## config.mk

```make
export PLATFORM = asap7
export DESIGN_NAME = display_pager_flat
export DESIGN_NICKNAME = d
export VERILOG_FILES = /design/src/rtl/display_pager_if.sv /design/src/rtl/display_pager.sv /design/src/flat_wrapper.sv
export SDC_FILE = /design/constraint.sdc
export NUM_CORES = 1
export LEC_CHECK = 0
export ABC_AREA = 1
export BUFFER_PORTS_ARGS = -buffer_cell BUFx2_ASAP7_75t_R
export CAP_MARGIN = 0
export CORE_AREA = 2 2 15.4 15.6
export CORNER = BC
export DETAILED_ROUTE_END_ITERATION = 10
export DIE_AREA = 0 0 17.4 17.6
export PLACE_DENSITY = 0.84
export SYNTH_ARGS = -nofsm -noshare
export SYNTH_HDL_FRONTEND = slang
export SYNTH_SLANG_ARGS = --single-unit
```

## constraint.sdc

```tcl
# times in ps, capacitances in fF
create_clock -name clk -period 320 [get_ports clk]
set_clock_uncertainty 10 [all_clocks]
set_input_delay 64 -clock clk [delete_from_list [all_inputs] [get_ports clk]]
set_output_delay 64 -clock clk [all_outputs]
set_load 1 [all_outputs]
```

## src/rtl/display_pager_if.sv

```systemverilog
// Bundle between the BCD source and the pager, plus the pager's outputs toward
// the three seven-segment decoders (HEX2..HEX0).
interface display_pager_if;
    // load is a valid-only strobe: bcd_in/sign_in are taken on every cycle load=1; the pager is always ready.
    logic        en;
    logic        load;
    logic [35:0] bcd_in;
    logic        sign_in;
    logic [11:0] seg_bcd;
    logic [1:0]  page;
    logic        frame_done;

    modport master (
        output en, load, bcd_in, sign_in,
        input  seg_bcd, page, frame_done
    );

    modport slave (
        input  en, load, bcd_in, sign_in,
        output seg_bcd, page, frame_done
    );
endinterface

```

## src/rtl/display_pager.sv

```systemverilog
// Pages a signed nine-digit BCD value over a three-digit display as SIGN/HI/MID/LO,
// latching a whole value per frame, with leading-zero blanking and bad-digit flagging.
module display_pager #(
    parameter int unsigned DWELL_CYCLES = 50000000,
    parameter int unsigned CNT_W        = 26,
    parameter logic [3:0]  BLANK_CODE   = 4'hF,
    parameter logic [3:0]  MINUS_CODE   = 4'hA,
    parameter logic [3:0]  ERR_CODE     = 4'hE
) (
    input  logic            clk,
    input  logic            rst,
    display_pager_if.slave  bus
);

    typedef enum logic [1:0] {
        PG_SIGN = 2'd0,
        PG_HI   = 2'd1,
        PG_MID  = 2'd2,
        PG_LO   = 2'd3
    } page_t;

    localparam logic [CNT_W-1:0] LAST_CNT = CNT_W'(DWELL_CYCLES - 1);

    page_t            r_page;
    logic [CNT_W-1:0] r_cnt;
    logic [35:0]      r_shown;
    logic             r_shown_sign;
    logic [35:0]      r_pend;
    logic             r_pend_sign;
    logic [11:0]      r_seg;
    logic             r_frame_done;

    logic        w_last;
    logic        w_advance;
    logic        w_wrap;
    page_t       w_next_page;
    logic [35:0] w_src_val;
    logic        w_src_sign;

    // Scan from the top digit down; zeros stay dark until the first nonzero (or bad) digit.
    function automatic logic [35:0] fmt_digits(input logic [35:0] v);
        logic [35:0] res;
        logic        seen;
        logic [3:0]  d;
        res  = '0;
        seen = 1'b0;
        for (int k = 8; k >= 0; k--) begin
            d = v[4*k +: 4];
            if (d > 4'd9) begin
                res[4*k +: 4] = ERR_CODE;
                seen          = 1'b1;
            end else if ((d == 4'd0) && !seen && (k != 0)) begin
                res[4*k +: 4] = BLANK_CODE;
            end else begin
                res[4*k +: 4] = d;
                if (d != 4'd0) seen = 1'b1;
            end
        end
        return res;
    endfunction

    function automatic logic [11:0] page_seg(input page_t p, input logic [35:0] v, input logic s);
        logic [35:0] f;
        logic [11:0] res;
        f = fmt_digits(v);
        case (p)
            PG_SIGN: res = (s && (v != '0)) ? {BLANK_CODE, BLANK_CODE, MINUS_CODE}
                                            : {3{BLANK_CODE}};
            PG_HI:   res = f[35:24];
            PG_MID:  res = f[23:12];
            default: res = f[11:0];
        endcase
        return res;
    endfunction

    assign w_last      = (r_cnt == LAST_CNT);
    assign w_advance   = bus.en && w_last;
    assign w_wrap      = w_advance && (r_page == PG_LO);
    assign w_next_page = page_t'(r_page + 2'd1);

    // On a wrap the display must already show the incoming value; a same-cycle load bypasses pending.
    assign w_src_val  = w_wrap ? (bus.load ? bus.bcd_in  : r_pend)      : r_shown;
    assign w_src_sign = w_wrap ? (bus.load ? bus.sign_in : r_pend_sign) : r_shown_sign;

    always_ff @(posedge clk) begin
        if (rst) begin
            r_page       <= PG_SIGN;
            r_cnt        <= '0;
            r_shown      <= '0;
            r_shown_sign <= 1'b0;
            r_pend       <= '0;
            r_pend_sign  <= 1'b0;
            r_seg        <= {3{BLANK_CODE}};
            r_frame_done <= 1'b0;
        end else begin
            r_frame_done <= w_wrap;
            if (bus.load) begin
                r_pend      <= bus.bcd_in;
                r_pend_sign <= bus.sign_in;
            end
            if (bus.en) begin
                r_cnt <= w_last ? '0 : r_cnt + 1'b1;
            end
            if (w_advance) begin
                r_page       <= w_next_page;
                r_shown      <= w_src_val;
                r_shown_sign <= w_src_sign;
                r_seg        <= page_seg(w_next_page, w_src_val, w_src_sign);
            end
        end
    end

    assign bus.seg_bcd    = r_seg;
    assign bus.page       = r_page;
    assign bus.frame_done = r_frame_done;

endmodule

```

## src/flat_wrapper.sv

```systemverilog
// flat-port wrapper written by rule: the top's interface ports become plain ports
module display_pager_flat 
#(
    parameter int unsigned DWELL_CYCLES = 50000000,
    parameter int unsigned CNT_W        = 26,
    parameter logic [3:0]  BLANK_CODE   = 4'hF,
    parameter logic [3:0]  MINUS_CODE   = 4'hA,
    parameter logic [3:0]  ERR_CODE     = 4'hE
)
  (clk, rst, bus_en, bus_load, bus_bcd_in, bus_sign_in, bus_seg_bcd, bus_page, bus_frame_done);
  display_pager_if bus_i ();
  input  logic clk;
  input  logic rst;
  input wire logic [$bits(bus_i.en)-1:0] bus_en;
  input wire logic [$bits(bus_i.load)-1:0] bus_load;
  input wire logic [$bits(bus_i.bcd_in)-1:0] bus_bcd_in;
  input wire logic [$bits(bus_i.sign_in)-1:0] bus_sign_in;
  output wire logic [$bits(bus_i.seg_bcd)-1:0] bus_seg_bcd;
  output wire logic [$bits(bus_i.page)-1:0] bus_page;
  output wire logic [$bits(bus_i.frame_done)-1:0] bus_frame_done;
  assign bus_i.en = bus_en;
  assign bus_i.load = bus_load;
  assign bus_i.bcd_in = bus_bcd_in;
  assign bus_i.sign_in = bus_sign_in;
  assign bus_seg_bcd = bus_i.seg_bcd;
  assign bus_page = bus_i.page;
  assign bus_frame_done = bus_i.frame_done;
  display_pager #(.DWELL_CYCLES(DWELL_CYCLES), .CNT_W(CNT_W), .BLANK_CODE(BLANK_CODE), .MINUS_CODE(MINUS_CODE), .ERR_CODE(ERR_CODE)) u_core (.clk(clk), .rst(rst), .bus(bus_i));
endmodule
```

## After elaboration in Yosys (flattened, before gate mapping)

Index checks and enable logic that the tools add are counted.

- Output and inout port bits: 15
- Bits in registers: 115
- ROM bits: 0
- Latch bits: 0
- Input bits: 41
- RAM bits: 0
- Memories: 0

- Equality and inequality tests: 4
- Bitwise operators: 0
- Magnitude comparators: 9
- Div/mod/pow operators: 0
- Multiply operators: 0
- Add/sub/neg operators: 2
- Reductions and logical operators: 34
- Shift operators: 0
- Muxes and demuxes: 59

Operator list:

| kind | number |
|---|---|
| 36-bit two-way mux | 2 |
| 4-bit two-way mux | 17 |
| 1-bit two-way mux | 37 |
| 4-bit greater-than comparator, second input constant | 9 |
| 12-bit case mux with 3 select lines | 1 |
| 36-bit nonzero test | 1 |
| 4-bit logical NOT | 8 |
| 4-bit nonzero test | 7 |
| 26-bit by 1-bit adder with 26-bit output, second input constant | 1 |
| 26-bit equality test, second input constant | 1 |
| 26-bit two-way mux | 1 |
| 1-bit logical AND | 10 |
| 1-bit logical NOT | 7 |
| 2-bit equality test, second input constant | 2 |
| 3-bit two-way mux | 1 |
| 2-bit by 1-bit adder with 2-bit output, second input constant | 1 |
| 2-bit by 1-bit equality test with 1-bit output, second input constant | 1 |
| 2-bit logical NOT | 1 |

## Depth between registers and ports, before layout

- Depth in word-level cells: 51
- Depth in mapped cells: 17

## Worst setup path before layout

Ideal clock, no wire load.

- Path type: input to register
- From: input bus_en
- To: register u_core.r_seg[0], in the netlist u_core.bus.seg_bcd[0]
- Buffers on the path: 1
- Data required time: 298.9 ps
- Setup time: 11.1 ps
- Stages: 17
- Setup slack: -12.5 ps
- Arrival: 311.4 ps
- Cells stage by stage: BUFx6f -> NAND2x1 -> NOR2x1 -> NAND2x2 -> NOR2x2 -> NAND2x2 -> NOR2x2 -> NAND2x2 -> NAND2x2 -> NAND2x1 -> NOR2x2 -> NAND2x2 -> NOR2x2 -> NAND2x2 -> NOR2x2 -> OAI21x1 -> AOI21x1

- Cells in the longest elaborated chain, start to end: 38
- Elaborated cells on any way between the ends: 66

Ends and longest elaborated chain:

| what | line | source |
|---|---|---|
| start: declaration | flat_wrapper.sv:14 | `input wire logic [$bits(bus_i.en)-1:0] bus_en;` |
| 1-bit logical AND (*) | display_pager.sv:77 | `assign w_advance = bus.en && w_last;` |
| 1-bit logical AND | display_pager.sv:78 | `assign w_wrap = w_advance && (r_page == PG_LO);` |
| 36-bit two-way mux | display_pager.sv:82 | `assign w_src_val = w_wrap ? (bus.load ? bus.bcd_in : r_pend) : r_shown;` |
| 4-bit nonzero test | display_pager.sv:56 | `if (d != 4'd0) seen = 1'b1;` |
| 1-bit two-way mux | display_pager.sv:56 |  |
| 1-bit two-way mux | display_pager.sv:52 | `end else if ((d == 4'd0) && !seen && (k != 0)) begin` |
| 1-bit two-way mux | display_pager.sv:49 | `if (d > 4'd9) begin` |
| 1-bit two-way mux | display_pager.sv:104 | `if (w_advance) begin` |
| [22 not listed] | - |  |
| 1-bit two-way mux | display_pager.sv:49 |  |
| 1-bit two-way mux | display_pager.sv:104 |  |
| 1-bit two-way mux | display_pager.sv:86 | `if (rst) begin` |
| 1-bit logical NOT | display_pager.sv:52 |  |
| 1-bit logical AND | display_pager.sv:52 |  |
| 4-bit two-way mux | display_pager.sv:52 |  |
| 4-bit two-way mux | display_pager.sv:49 |  |
| 12-bit case mux with 3 select lines | display_pager.sv:66 | `case (p)` |
| end signal: assignment | display_pager.sv:93 | `r_seg <= {3{BLANK_CODE}};` |
| end signal: assignment | display_pager.sv:108 | `r_seg <= page_seg(w_next_page, w_src_val, w_src_sign);` |
| end: declaration | display_pager.sv:30 | `logic [11:0] r_seg;` |

Every way passes the cells marked *; elsewhere a longest branch is shown, timed or not. The select of a mux whose other input is x is not followed.
A chain may end at the register's enable or synchronous reset.

## Worst setup path after layout

- From: register u_core.r_cnt[10]
- To: register u_core.r_seg[9], in the netlist u_core.bus.seg_bcd[9]

- Cells in the longest elaborated chain, start to end: 45
- Elaborated cells on any way between the ends: 73

Ends and longest elaborated chain:

| what | line | source |
|---|---|---|
| start: declaration | display_pager.sv:25 | `logic [CNT_W-1:0] r_cnt;` |
| start signal: assignment | display_pager.sv:102 | `r_cnt <= w_last ? '0 : r_cnt + 1'b1;` |
| 26-bit equality test (*) | display_pager.sv:76 | `assign w_last = (r_cnt == LAST_CNT);` |
| 1-bit logical AND (*) | display_pager.sv:77 |  |
| 1-bit logical AND | display_pager.sv:78 |  |
| 36-bit two-way mux | display_pager.sv:82 |  |
| 4-bit nonzero test | display_pager.sv:56 |  |
| 1-bit two-way mux | display_pager.sv:56 |  |
| 1-bit two-way mux | display_pager.sv:52 |  |
| 1-bit two-way mux | display_pager.sv:49 |  |
| [29 not listed] | - |  |
| 1-bit two-way mux | display_pager.sv:49 |  |
| 1-bit two-way mux | display_pager.sv:104 |  |
| 1-bit two-way mux | display_pager.sv:86 |  |
| 1-bit logical NOT | display_pager.sv:52 |  |
| 1-bit logical AND | display_pager.sv:52 |  |
| 4-bit two-way mux | display_pager.sv:52 |  |
| 4-bit two-way mux | display_pager.sv:49 |  |
| 12-bit case mux with 3 select lines | display_pager.sv:66 |  |

Marks and branches as above.

==> flow_metrics.tcl <==
set metrics [dict create \
    status "finished, final reports clean" \
    cap_violations 0 \
    cts.sink_count 115 \
    drtIter0Drc 98 \
    drc_errors 0 \
    tightestPinTransition_ps 116 \
    boundaryPins 56 \
    dp_hpwl_um 1490 \
    port_buffers 55 \
    fin_cells 1062 \
    clk_latency_ps 63 \
    powerDensity_nw_per_um2 11300 \
    grt_pass1_wl_um 3090 \
    clk_pin_slew_ps 12 \
    gp_congestion 0.571 \
    syn_nets 827 \
    crit_path_end_kind "flip-flop" \
    max_freq_mhz 3150 \
    critPathKind "flip-flop to flip-flop" \
    grt_max_degree 41 \
    htree_levels 4 \
    syn_area_um2 96.2 \
    rsz0062_at_grt "true" \
    crit_required_ps 360 \
    final_util_pct 66.6 \
    die-area_um2 306 \
    placedCellCount 1008 \
    p_leak_uw 0.0865 \
    ys_seq_area_share_pct 34.9 \
    yosys_most_used_dff "DFFHQNx1" \
    setup_viol_count_final 0 \
    grt_usage_pct 7.77 \
    ir_worst_vdd_mv 4.62 \
    total_power_uw 1330 \
    syn_inst 786 \
    wl_per_cell_um 1.84 \
    ant_nets 0 \
    drive_gt1_share_pct 36.2 \
    area_delta_synth_final_pct 22.2 \
    worstPathArrival_ps 357 \
    hold_slack_ps 17.9 \
    grt_pass1_vias 6563 \
    async_flop_share_pct 0 \
    postSynthAreaPerCell_um2 0.122 \
    slew_viol_final 0 \
    die_height_um 17.6 \
    nets 992 \
    start_util_pct 54.5 \
    slew_headroom_pct 63.8 \
    grt.overflow.total 0 \
    viasPerCell 6.50 \
    hp-class "primary input to flip-flop" \
    finalHoldViolations 0 \
    vias 6903 \
    antennaDiodeCount 0 \
    core-area_um2 176 \
    rows 49 \
    die_x_um 17.4 \
    drt_wl_total_um 1950 \
    cts_buffer_depth 2 \
    cts_tree "done" \
    period_share_pct 99.1 \
    startpoint_type "flip-flop" \
    period_needed_ps 317 \
    cp_max_fo 14 \
    synth_cell_types 32 \
    cts_buffers 17 \
    ys_ff_latch 115 \
    root_buffer "BUFx4" \
    yosys_warnings 1 \
    drt-pass1-iter-count 4 \
]
final cells by class:
| class | count | area, um2 |
|---|---|---|
| clock buffer | 27 | 5.21 |
| tap | 98 | 2.86 |
| sequential | 115 | 33.6 |
| fill | 844 | 58.9 |
| multi-input combinational | 556 | 56.2 |
| timing repair buffer | 181 | 15.6 |
| inverter | 80 | 3.65 |
| clock inverter | 5 | 0.365 |
critical path, cell delays in order (launching register included):
cell,delay [ps]
DFFHQNx1,46
BUFx3,22
NAND2x2,9
NOR2x1,13
NAND2x2,11
NOR2x2,14
NAND3x2,14
BUFx6f,21
NAND2x1,14
NAND2x2,15
NAND2x2,8
NOR2x2,9
NAND2x2,11
NOR2x2,18
BUFx3,17
NOR2x1,10
NAND2x1,12
AOI21x1,9
OAI21x1,11
cells in the final DEF (no fill, tap or decap):
master,instances
AOI21x1,33
OR2x2,1
NOR3x1,3
AND2x2,25
OR5x1,4
NOR2x1,121
AOI221x1,2
INVx1,72
NAND3x1,9
NAND2x1,134
NOR2x2,13
NAND2x2,15
OA211x2,2
AO21x1,32
AND5x1,7
DFFHQNx2,6
DFFHQNx1,109
NOR3x2,1
INVx3,7
BUFx10,16
BUFx3,116
BUFx2,57
BUFx6f,10
BUFx12,1
AND3x1,43
OAI21x1,38
BUFx24,2
AND2x4,1
BUFx4,1
OR4x1,4
INVx2,6
NAND3x2,5
BUFx4f,5
OR3x1,1
OA21x2,59
AOI22x1,3
final timing paths:
| check | from | end | slack, ps | cells after the start |
|---|---|---|---|---|
| worst max-delay path | u_core.r_cnt[10] | u_core.bus.seg_bcd[9] | 3 | 18 |
| worst min-delay path | bus_bcd_in[4] | u_core.r_pend[4] | 18 | 4 |
| worst max register to register | u_core.r_cnt[10] | u_core.bus.seg_bcd[9] | 3 | 18 |
| worst min register to register | u_core.bus.seg_bcd[1] | u_core.bus.seg_bcd[1] | 29 | 1 |
routing by layer:
layer / GRT usage (%) / part of all wire (%) / wire [um]
M2: 16.1 / 36 / 693
M5: 2.01 / 2.9 / 57
M6: 0 / 0 / 0
M3: 17.0 / 53 / 1030
M4: 2.36 / 8.5 / 166
M7: 0 / 0 / 0
stage by stage:
stage | cell area (um2) | worst slack [ps] | setup TNS, ps
CTS | 115 | 0.758 | 0
finish | 118 | 2.88 | 0
detailed placement | 110 | -18.4 | -187
global placement | 110 | -13.8 | -141
floorplan | 96.6 | -7.36 | -57.7
global route | 118 | -4.20 | -24.5
flip-flops by register name, summed over array words and instances (netlist names):
name and count:
u_core.bus.frame_done 1, u_core.r_cnt 26, u_core.r_pend 36, u_core.bus.page 2, u_core.r_shown_sign 1, u_core.r_pend_sign 1
u_core.bus.seg_bcd 12, u_core.r_shown 36
Yosys cell counts, drive strengths merged, types with 7 or more instances:
library cell | number | area [um2]
INV | 80 | 3.65
DFFHQN | 115 | 33.5
AOI21 | 33 | 3.85
NAND3 | 14 | 2.77
AND2 | 26 | 2.33
AO21 | 32 | 2.80
BUF | 35 | 3.06
NAND2 | 149 | 13.8
NOR2 | 134 | 12.5
OAI21 | 38 | 4.43
AND3 | 43 | 3.76
AND5 | 7 | 0.816
OA21 | 59 | 6.02
where the power goes:
part / internal, uW / switching [uW] / total [uW] / leakage (uW)
Combinational: 37.2 / 46.7 / 84.0 / 0.0627
Clock: 452 / 238 / 690 / 0.00512
Sequential: 554 / 3.33 / 558 / 0.0186
Total: 1040 / 288 / 1330 / 0.0865
repair_timing:
| action | CTS | global route |
|---|---|---|
| gates resized for setup | 0 | 8 |
| hold buffers | 0 | 0 |
| setup buffers | 0 | 22 |
| endpoints found under the setup margin | 0 | 12 |
cell families after synthesis:
group,Yosys count,share of synthesized area (%)
flip-flops,115,34.9
buffers and inverters,115,6.97
AO/OA/AOI/OAI,169,18.9
AND/OR/NAND/NOR,387,39.3
No activity file was read; power rests on OpenSTA's default activity.
